==> src/rtl/calc_scheduler_pkg.sv <==
// Shared definitions for the calculator scheduler: widths, opcodes, FSM encoding.
package calc_scheduler_pkg;

    localparam int W_OPD = 7;
    localparam int W_RES = 2 * W_OPD;

    localparam logic [1:0] OP_ESP  = 2'd0;
    localparam logic [1:0] OP_SUM  = 2'd1;
    localparam logic [1:0] OP_SUB  = 2'd2;
    localparam logic [1:0] OP_MULT = 2'd3;

    typedef enum logic [1:0] {
        IDLE = 2'd0,
        EXEC = 2'd1,
        DONE = 2'd2
    } state_t;

endpackage

==> src/rtl/calc_scheduler_calculadora.sv <==
// Combinational arithmetic datapath: sum, absolute difference with sign, multiply, idle.
module calculadora
    import calc_scheduler_pkg::*;
#(
    parameter int W_OPD = calc_scheduler_pkg::W_OPD,
    parameter int W_RES = calc_scheduler_pkg::W_RES
) (
    input  logic [W_OPD-1:0] x,
    input  logic [W_OPD-1:0] y,
    input  logic [1:0]       op,
    output logic [W_RES-1:0] result,
    output logic             signal
);

    // |a - b| computed in signed arithmetic one bit wider than the operands
    function automatic logic [W_RES-1:0] abs_diff(input logic [W_OPD-1:0] a,
                                                  input logic [W_OPD-1:0] b);
        logic signed [W_OPD:0] d;
        logic        [W_OPD:0] m;
        d = $signed({1'b0, a}) - $signed({1'b0, b});
        m = (d < 0) ? $unsigned(-d) : $unsigned(d);
        return {{(W_RES-W_OPD-1){1'b0}}, m};
    endfunction

    logic [W_RES-1:0] xe;
    logic [W_RES-1:0] ye;

    assign xe = {{(W_RES-W_OPD){1'b0}}, x};
    assign ye = {{(W_RES-W_OPD){1'b0}}, y};

    // Opcode decode; operand ranges guarantee no result overflow
    always_comb begin
        result = '0;
        signal = 1'b0;
        case (op)
            OP_SUM:  result = xe + ye;
            OP_SUB: begin
                result = abs_diff(x, y);
                signal = (y > x);
            end
            OP_MULT: result = xe * ye;
            default: result = '0;
        endcase
    end

endmodule

==> src/rtl/calc_scheduler.sv <==
// Round-robin scheduler sharing one calculadora between two requesters.
module calc_scheduler
    import calc_scheduler_pkg::*;
#(
    parameter int W_OPD = calc_scheduler_pkg::W_OPD,
    parameter int W_RES = calc_scheduler_pkg::W_RES
) (
    input  logic             clk,
    input  logic             rst_n,
    input  logic             req0,
    input  logic [W_OPD-1:0] x0,
    input  logic [W_OPD-1:0] y0,
    input  logic [1:0]       op0,
    input  logic             req1,
    input  logic [W_OPD-1:0] x1,
    input  logic [W_OPD-1:0] y1,
    input  logic [1:0]       op1,
    output logic             gnt0,
    output logic             gnt1,
    output logic             done0,
    output logic             done1,
    output logic [W_RES-1:0] result,
    output logic             signal,
    output logic             result_id,
    output logic             busy
);

    state_t           state;
    logic [W_OPD-1:0] x_q;
    logic [W_OPD-1:0] y_q;
    logic [1:0]       op_q;
    logic             owner_q;
    logic             ptr_q;     // 0 favours requester 0, 1 favours requester 1

    logic             any_req;
    logic             win;
    logic [1:0]       dp_op;
    logic [W_RES-1:0] dp_result;
    logic             dp_signal;

    // Arbitration: a lone requester wins, a tie goes to the favoured one
    always_comb begin
        any_req = req0 | req1;
        win     = 1'b0;
        if (req0 && req1)
            win = ptr_q;
        else
            win = req1;
    end

    // The datapath only sees a real opcode while executing; otherwise it idles
    assign dp_op = (state == EXEC) ? op_q : OP_ESP;

    calculadora #(
        .W_OPD (W_OPD),
        .W_RES (W_RES)
    ) u_calc (
        .x      (x_q),
        .y      (y_q),
        .op     (dp_op),
        .result (dp_result),
        .signal (dp_signal)
    );

    // Control FSM with registered handshake, result and busy outputs
    always_ff @(posedge clk or negedge rst_n) begin
        if (!rst_n) begin
            state     <= IDLE;
            x_q       <= '0;
            y_q       <= '0;
            op_q      <= OP_ESP;
            owner_q   <= 1'b0;
            ptr_q     <= 1'b0;
            gnt0      <= 1'b0;
            gnt1      <= 1'b0;
            done0     <= 1'b0;
            done1     <= 1'b0;
            result    <= '0;
            signal    <= 1'b0;
            result_id <= 1'b0;
            busy      <= 1'b0;
        end else begin
            gnt0  <= 1'b0;
            gnt1  <= 1'b0;
            done0 <= 1'b0;
            done1 <= 1'b0;
            case (state)
                IDLE: begin
                    if (any_req) begin
                        x_q     <= win ? x1  : x0;
                        y_q     <= win ? y1  : y0;
                        op_q    <= win ? op1 : op0;
                        owner_q <= win;
                        ptr_q   <= ~win;
                        gnt0    <= ~win;
                        gnt1    <= win;
                        state   <= EXEC;
                        busy    <= 1'b1;
                    end
                end
                EXEC: begin
                    result    <= dp_result;
                    signal    <= dp_signal;
                    result_id <= owner_q;
                    done0     <= ~owner_q;
                    done1     <= owner_q;
                    state     <= DONE;
                    busy      <= 1'b1;
                end
                DONE: begin
                    state <= IDLE;
                    busy  <= 1'b0;
                end
                default: begin
                    state <= IDLE;
                    busy  <= 1'b0;
                end
            endcase
        end
    end

endmodule
==> config.mk <==
export PLATFORM = asap7
export DESIGN_NAME = calc_scheduler
export DESIGN_NICKNAME = d
export VERILOG_FILES = /design/src/rtl/calc_scheduler_pkg.sv /design/src/rtl/calc_scheduler_calculadora.sv /design/src/rtl/calc_scheduler.sv
export SDC_FILE = /design/constraint.sdc
export NUM_CORES = 1
export LEC_CHECK = 0
export ABC_AREA = 1
export CAP_MARGIN = 40
export CELL_PAD_IN_SITES_DETAIL_PLACEMENT = 1
export CELL_PAD_IN_SITES_GLOBAL_PLACEMENT = 1
export CORE_ASPECT_RATIO = 1.75
export CORE_MARGIN = 1
export CORE_UTILIZATION = 46
export CORNER = TC
export CTS_CLUSTER_DIAMETER = 30
export DETAILED_ROUTE_END_ITERATION = 12
export DONT_BUFFER_PORTS = 1
export GPL_TIMING_DRIVEN = 0
export PLACE_DENSITY_LB_ADDON = 0.25
export SLEW_MARGIN = 0
export SYNTH_ARGS = -nofsm -noshare
export SYNTH_HDL_FRONTEND = slang
export SYNTH_SLANG_ARGS = --single-unit
==> constraint.sdc <==
# times in ps, capacitances in fF
create_clock -name clk -period 530 [get_ports clk]
set_clock_uncertainty 5 [all_clocks]
set_input_delay 132.5 -clock clk [delete_from_list [all_inputs] [get_ports clk]]
set_output_delay 132.5 -clock clk [all_outputs]
set_load 10 [all_outputs]
==> impl_results.md, run 1 <==
- Status: finished, violations left
- Failing checks: negative setup slack
- Total GRT Usage: 0.0931
- Worst-skew pair later-pin latency: 58 ps
- Final Util: 0.551
- Post-route setup slack: -62.0 ps
- Worst Path Max Fanout: 4
- Drt pass-1 iters: 4
- Post-Syn Area: 63.2 um2
- Worst R2R Start: x_q[1]$_DFFE_PN0P_
- H-tree Lvls: 2
- First-pass GRT wire length: 2250 um
- Tmin final: approximately 590 ps
- Detail-routed via count per cell: 6.18
- Post-synth top area cell: DFFASRHQNx1
- Max-cap check violation count: 0
- Root Driver: BUFx4
- Share of post-route cells with drive strength above 1: 0.305
- Unrepaired setup endpoints after global routing: yes
- Critical Path End Type: flop
- Post-synthesis xor/xnor area fraction: 0.0839
- Sum Neg Setup Slack: -390 ps
- Routability cong.: 0.547
- IO Port Bufs: 0
- CTS tree: done
- Area growth, synth to finish: 18.2%
- WP data arrival: 629 ps
- Routed Antenna Nets: 0
- Largest family of logic cells by synthesized area: compound AO/OA/AOI/OAI gates
- # diodes: 0
- Most common cell after layout, fill and taps aside: INVx1
- Slew Viols, Final: 0
- Clk sink count: 41
- Dpl hpwl: 1190 um
- Worst Path Required: around 570 ps
- Final Cycle Share: 1.12
- Flop-to-flop setup slack: -62 ps
- Rel. slew slack: 0.567
- GR Overflow Total: 0
- Num rows: 57
- Final setup viols: 9
- Non-Filler Instances: between 700 and 800
- Worst Max-Slew Pin Slew: 139 ps
- Slowest cell on crit path: DFFASRHQNx1
- Via count: 4452
- Vias in the first global route: 4725
- Family with the most delay on the worst path: adder cells
- Max Root-Sink Buffers: 2
- Fill count: 998
- Total routed wirelength: ~1400 um
- Top cells by area, synth: DFFASRHQNx1 25%, FAx1 10%, NOR2x1 8.7%
- # nets final: roughly 670
- Wire length per cell: 1.99 um
- Die Y: ~18 um
- Register area share after synthesis: 0.246
- Final hold vios: 0
- Clk slew on worst S/H paths: 27 ps
- DIE AREA: between 150 and 200 um2
- Most frequent cells in the layout: 92 x INVx1, 57 x NOR2x1, 41 x DFFASRHQNx1, 41 x TIEHIx1, 38 x BUFx3
- Synth top area share: 0.246
- Crit-path max cell delay: 68 ps
- Num CTS Buffers: 5
- Kind of critical path: reg2reg
- Pin count of the biggest net entering global routing: 42
- Compound-cell area share of the yosys netlist: 0.248
- Syn Area/Cell: 0.122 um2
- Critical path, cell by cell: BUFx6f -> BUFx6f -> NOR2x2 -> XOR2x2 -> XOR2x2 -> FAx1 -> INVx1 -> FAx1 -> INVx1 -> FAx1 -> BUFx3 -> AND2x4 -> AO21x1 -> OR5x1 -> OAI21x1 -> AOI21x1 -> AND2x2 -> OAI21x1
- # IOs: 57
- Adder-Cell Fraction of Synth Area: 0.105
- Violation count after the first detailed-route iteration: 84
- Synth unique cells: 34
- Initial Util: 0.467
- Crit. Startpoint: x_q[1]$_DFFE_PN0P_
- Peak Freq: 1690 MHz
- #FFs+latches synth: 41
- Most used cell, CP: FAx1
- Type of origin of the critical path: flop
- Core Box Area: roughly 140 um2
- # DRC: 0
- Hold Crit Class: in2async
- Placed Instances: 672
- Ys Warns: 1
- Simple-gate area share of the yosys netlist: 0.205
- Synth Instances: 518
- CP Buf/Inv Count: 5
- Chip width: 10.9 um
[per-layer routing]
| layer | share of wire | routed length [um] | up-vias | global-route usage |
|---|---|---|---|---|
| M1 | - | - | 1707 | - |
| M2 | 0.27 | 385 | 2541 | 0.141 |
| M3 | 0.65 | 930 | 162 | 0.253 |
| M4 | 0.045 | 65 | 42 | 0.0184 |
| M5 | 0.037 | 53 | 0 | 0.0292 |
| M6 | 0 | 0 | 0 | 0 |
| M7 | 0 | 0 | - | 0 |
[flip-flops by register name (all words and copies together), names as in the netlist, 2 cells and up]
register  cells
op_q          2
result       14
state         2
x_q           7
y_q           7
[logic make-up (layout without fill, tap and decap cells)]
group | count (synthesis) | after routing
AO/OA/AOI/OAI | 134 | 134
XOR/XNOR | 33 | 33
adder cells (fa/ha/maj) | 33 | 33
buffers and inverters | 132 | 180
flip-flops | 41 | 41
other | 1 | 41
AND/OR/NAND/NOR | 144 | 144
[area by class of cell]
class                           count  area (um2)  share of cell area
Buffer                             24        2.77              0.0371
Clock buffer                        7       0.889              0.0119
Clock inverter                      1       0.102             0.00137
Inverter                          108        5.13              0.0687
Multi-Input combinational cell    344        41.4               0.555
Sequential cell                    41        15.5               0.208
Tap cell                          114        3.32              0.0445
Tie cell                           41        1.79              0.0240
Timing Repair Buffer               40        3.70              0.0496
[through the flow]
step	hold slack (ps)	area, um2	worst slack (ps)
5_1_grt	36.9	74.7	-91.2
3_3_place_gp	53.6	68.5	-113
2_1_floorplan	50.9	65.2	-64.3
4_1_cts	39.6	73.4	-58.6
3_5_place_dp	54.3	68.5	-121
6_report	40.5	74.7	-62.0
[timing repair]
action	4_1_cts	5_1_grt
setup buffers	30	10
resized for setup	38	10
pin swaps	16	22
gates cloned	0	0
hold endpoints to repair	0	0
endpoints found under the setup margin	12	11
hold buffers	0	0
[Yosys cell counts]
cell type    number
OA211x2           2
AO32x1            5
BUFx6f            5
NOR3x1            1
AO21x1           19
NAND2x2           1
INVx1           107
AND2x2           32
XOR2x1            1
OA21x2           14
NOR2x1           63
AO221x1          16
NAND2x1          20
OR5x1             1
NOR2x2            2
AOI21x1          31
BUFx12f           1
MAJx2             1
AND4x1            1
OAI21x1          33
AOI22x1           5
OAI22x1           3
AND3x1           10
OR2x2             2
XNOR2x2           6
AO22x1            6
NAND3x1           1
XOR2x2           26
BUFx2            18
DFFASRHQNx1      41
FAx1             32
OR3x1            10
INVx2             1
TIEHIx1           1
[worst paths after layout]
kind,to,cells past startpoint
min in group clk,result[6]$_DFFE_PN0P_,1
max reg2reg,result[11]$_DFFE_PN0P_,18
max in group asynchronous,gnt1$_DFF_PN0_,0
max,result[11]$_DFFE_PN0P_,18
min,result[11]$_DFFE_PN0P_,0
min reg2reg,result[6]$_DFFE_PN0P_,1
Power of run 1 is not shown: default switching activity piles up to over one toggle a cycle in this logic, so the estimate is an artifact.
==> run 2, diff against run 1 <==
--- a/config.mk
+++ b/config.mk
@@ -17,7 +17,7 @@
 export DETAILED_ROUTE_END_ITERATION = 12
 export DONT_BUFFER_PORTS = 1
 export GPL_TIMING_DRIVEN = 0
-export PLACE_DENSITY_LB_ADDON = 0.25
+export PLACE_DENSITY = 0.79
 export SLEW_MARGIN = 0
 export SYNTH_ARGS = -nofsm -noshare
 export SYNTH_HDL_FRONTEND = slang
==> impl_results.md, run 2 (same netlist as run 1, synthesis figures left out) <==
- Status: finished, violations left
- Failing checks: negative setup slack
- Worst Path Required: around 570 ps
- Tmin final: 588 ps
- Worst-skew pair later-pin latency: 58 ps
- Final setup viols: 9
- Drt pass-1 iters: 4
- Initial Util: 0.467
- Rel. slew slack: 0.527
- Total routed wirelength: 1540 um
- Wire length per cell: 2.11 um
- Slew Viols, Final: 0
- Worst-case reg-to-reg path depth: 16
- Unrepaired setup endpoints after global routing: yes
- Clk slew on worst S/H paths: 29 ps
- Worst Max-Slew Pin Slew: between 150 and 200 ps
- Peak Freq: 1700 MHz
- Clk sink count: 41
- GR Overflow Total: 0
- Share of post-route cells with drive strength above 1: 0.316
- Flop-to-flop setup slack: -58 ps
- Largest registers: result x14, x_q x7, y_q x7
- Detail-routed via count per cell: 6.21
- Routed Antenna Nets: 0
- WP data arrival: 624 ps
- Total GRT Usage: 0.101
- Critical Path End Type: flop
- Final Cycle Share: 1.11
- Hold Crit Class: in2async
- Fin Hold WS: 40.1 ps
- Most frequent cells in the layout: 93 x INVx1, 57 x NOR2x1, 44 x BUFx3, 41 x DFFASRHQNx1, 41 x TIEHIx1
- IO Port Bufs: 0
- Placed inst area: 68.5 um2
- # diodes: 0
- Worst Path Max Fanout: 3
- CTS tree: done
- Max-cap check violation count: 0
- Vias in the first global route: 4858
- Post-route setup slack: -58.2 ps
- First-pass GRT wire length: 2410 um
- Multi-input logic area: 41.4 um2
- Final hold vios: 0
- Violation count after the first detailed-route iteration: 97
- Pin count of the biggest net entering global routing: 42
- Routability cong.: 0.540
- Core Box Area: 135 um2
- # nets final: 684
- Max Root-Sink Buffers: 2
- Fill count: slightly above 1000
- Largest register FFs: 14
- FF/Latch Area: 15.5 um2
- Design Area, Final: ~76 um2
- Crit. Startpoint: x_q[3]$_DFFE_PN0P_
- Kind of critical path: reg2reg
- Hold buffers post-CTS: 0
- Via count: about 4500
- Reg-to-Reg End: result[6]$_DFFE_PN0P_
- Type of origin of the critical path: flop
- Area growth, synth to finish: 19.7%
- Num rows: 57
- # IOs: between 50 and 60
- Biggest register: result
- DIE AREA: 190 um2
- Most common cell after layout, fill and taps aside: INVx1
- Dpl hpwl: 1190 um
- # DRC: 0
- Die Y: 17.5 um
- Chip width: around 11 um
- Final Util: 0.559
- Sum Neg Setup Slack: -367 ps
- H-tree Lvls: 2
- Worst R2R Start: x_q[3]$_DFFE_PN0P_
- Num CTS Buffers: 5
- Root Driver: BUFx4
==> run 2: worst max path at each step <==
stage                                        end  slack [ps]  cells after the start
after floorplan           result[10]$_DFFE_PN0P_         -64                     17
after global placement    result[10]$_DFFE_PN0P_        -111                     17
after detailed placement  result[10]$_DFFE_PN0P_        -115                     17
after CTS                 result[10]$_DFFE_PN0P_         -47                     18
after global routing       result[6]$_DFFE_PN0P_         -80                     16
final                      result[6]$_DFFE_PN0P_         -58                     16
==> run 2: per-layer routing <==
layer	part of all wire	track usage	wire length (um)
M2	0.26	0.153	406
M3	0.65	0.279	996
M4	0.056	0.0195	86
M5	0.033	0.0270	51
M6	0	0	0
M7	0	0	0
==> run 2: repair_timing <==
item | 4_1_cts | 5_1_grt
pin swaps | 29 | 22
resized for setup | 49 | 7
setup buffers | 47 | 5
endpoints found under the setup margin | 12 | 12
==> run 2: area by class of cell <==
class / count / area share
Clock buffer: 6 / 0.00771
Buffer: 24 / 0.0374
Tie cell: 41 / 0.0237
Tap cell: 114 / 0.0439
Inverter: 108 / 0.0682
Timing Repair Buffer: 51 / 0.0647
Multi-Input combinational cell: 344 / 0.547
Clock inverter: 2 / 0.00231
Sequential cell: 41 / 0.205
==> run 2: worst max-delay path, stage by stage (launching register included) <==
cell	delay [ps]
DFFASRHQNx1	66
BUFx6f	23
BUFx6f	18
BUFx6f	17
NOR2x2	9
XOR2x2	36
XOR2x2	30
XOR2x2	37
FAx1	43
INVx1	20
FAx1	77
INVx1	27
FAx1	40
FAx1	56
NAND2x1	13
OA211x2	38
AOI22x1	14
==> run 2: stage by stage <==
stage	cells	worst slack, ps
global route	731	-80.4
CTS	727	-46.7
floorplan	558	-64.3
global placement	672	-111
finish	731	-58.2
detailed placement	672	-115
Power of run 2 is left out for the same reason.
==> run 3, diff against run 2 <==
--- a/config.mk
+++ b/config.mk
@@ -13,6 +13,7 @@
 export CORE_MARGIN = 1
 export CORE_UTILIZATION = 46
 export CORNER = TC
+export CTS_BUF_LIST = BUFx8_ASAP7_75t_R
 export CTS_CLUSTER_DIAMETER = 30
 export DETAILED_ROUTE_END_ITERATION = 12
 export DONT_BUFFER_PORTS = 1
==> impl_results.md, run 3 (same netlist as run 1, synthesis figures left out) <==
- Max Root-Sink Buffers: 2
- Flop-to-flop setup slack: -49 ps
- Clk slew on worst S/H paths: 19 ps
- IO Port Bufs: 0
- Num CTS Buffers: 5
- Most common cell after layout, fill and taps aside: INVx1
- Worst R2R Start: x_q[3]$_DFFE_PN0P_
- GR Overflow Total: 0
- H-tree Lvls: 2
- Tmin final: between 500 and 600 ps
- Worst Path Required: 558 ps
- Dpl hpwl: 1190 um
- Total routed wirelength: about 1500 um
- Final hold vios: 0
- Critical path, cell by cell: BUFx6f -> BUFx3 -> INVx3 -> NAND2x2 -> FAx1 -> FAx1 -> INVx1 -> FAx1 -> BUFx3 -> XOR2x2 -> AO21x1 -> NAND2x2 -> OA21x2 -> OA21x2 -> OAI21x1 -> AOI21x1 -> BUFx3 -> OAI21x1 -> OAI21x1
- Share of post-route cells with drive strength above 1: 0.311
- Slew Viols, Final: 0
- Chip width: between 10 and 15 um
- Core Box Area: ~140 um2
- Clk sink count: ~40
- Area growth, synth to finish: 19.4%
- Hold Crit Class: in2async
- CTS tree: done
- Crit. Startpoint: x_q[3]$_DFFE_PN0P_
- Fill count: 1001
- Fin Hold WS: between 50 and 60 ps
- First-pass GRT wire length: 2360 um
- Type of origin of the critical path: flop
- Final setup viols: 9
- Worst Path Max Fanout: 4
- Placed Instances: 672
- Failing checks: negative setup slack
- Unrepaired setup endpoints after global routing: yes
- Vias in the first global route: between 4000 and 5000
- Detail-routed via count per cell: approximately 6.1
- Violation count after the first detailed-route iteration: 113
- Most frequent cells in the layout: 94 x INVx1, 60 x NOR2x1, 44 x BUFx3, 41 x DFFASRHQNx1, 41 x TIEHIx1
- Pin count of the biggest net entering global routing: 42
- Wire length per cell: between 2 and 2.5 um
- M2 wire length: about 390 um
- # DRC: 0
- Worst Max-Slew Pin Slew: 150 ps
- Final Cycle Share: 1.09
- Root Driver: BUFx8
- Final Util: 0.557
- Biggest register: result
- Slowest cell on crit path: DFFASRHQNx1
- Die Y: 17.5 um
- Status: finished, violations left
- M4 WL: between 60 and 70 um
- Critical Path End Type: flop
- Routability cong.: 0.540
- Crit-path max cell delay: 66 ps
- Drt pass-1 iters: 4
- Initial Util: 0.467
- Largest registers: result x14, x_q x7, y_q x7
- Kind of critical path: reg2reg
- Largest register FFs: 14
- DIE AREA: between 150 and 200 um2
- WL M3: a little under 1000 um
- Post-route setup slack: -48.9 ps
- # IOs: 57
- Rel. slew slack: 0.530
- WP data arrival: about 610 ps
- Routed Antenna Nets: 0
- # nets final: 682
- # diodes: 0
- Via count: 4460
- Num rows: 57
- Top layer used by detailed routing: M5
- Total GRT Usage: 0.0979
- Non-Filler Instances: 729
- Peak Freq: 1730 MHz
- Worst-skew pair later-pin latency: 50 ps
- Max-cap check violation count: 0
run 3: cell types whose count changed in the layout (fill, tap and decap cells not counted), sizes merged:
cell	before	now
BUF	81	78
INV	110	111
run 3: metrics by stage:
| step | instance area, um2 | worst slack (ps) | setup TNS, ps |
|---|---|---|---|
| after global placement | 68.5 | -111 | -860 |
| after detailed placement | 68.5 | -115 | -927 |
| final | 75.5 | -48.9 | -272 |
| after global routing | 75.5 | -80.0 | -538 |
| after CTS | 74.5 | -46.8 | -265 |
| after floorplan | 65.2 | -64.3 | -397 |
run 3: worst paths after layout:
path	endpoint	depth (start not counted)
min in group clk	result[6]$_DFFE_PN0P_	1
setup reg to reg	result[11]$_DFFE_PN0P_	19
setup / recovery	result[11]$_DFFE_PN0P_	19
hold reg to reg	result[6]$_DFFE_PN0P_	1
hold / removal	result[11]$_DFFE_PN0P_	0
max in group asynchronous	gnt0$_DFF_PN0_	0
run 3: per-layer routing:
metal / vias up / global-route usage
M1: 1724 / -
M2: 2533 / 0.147
M3: 160 / 0.274
M4: 43 / 0.0178
M5: 0 / 0.0227
M6: 0 / 0
M7: - / 0
run 3: layout make-up:
cell class              count  area [um2]  share of cell area
clock inverters             3       0.219             0.00290
tie cells                  41        1.79              0.0237
multi-input cells         344        41.2               0.546
inverters                 108        5.12              0.0678
flip-flops and latches     41        15.5               0.206
plain buffers              24        2.77              0.0367
clock buffers               5       0.875              0.0116
repair buffers             49        4.64              0.0614
well taps                 114        3.32              0.0440
run 3: timing repair:
item | CTS | global route
pin swaps | 17 | 14
setup buffers | 40 | 9
hold buffers | 0 | 0
resized for setup | 38 | 7
setup endpoints to repair | 12 | 11
run 3: worst max-delay path, delay by kind of cell (launching register included):
| kind | cells | cell delay (ps) |
|---|---|---|
| and+or+nand+nor | 2 | 28 |
| xor gates and xnor gates | 1 | 32 |
| buffers and inverters | 6 | 122 |
| AOI/OAI and AO/OA | 7 | 138 |
| adders and majority gates | 3 | 169 |
| DFF | 1 | 66 |
Power of run 3 is left out for the same reason.
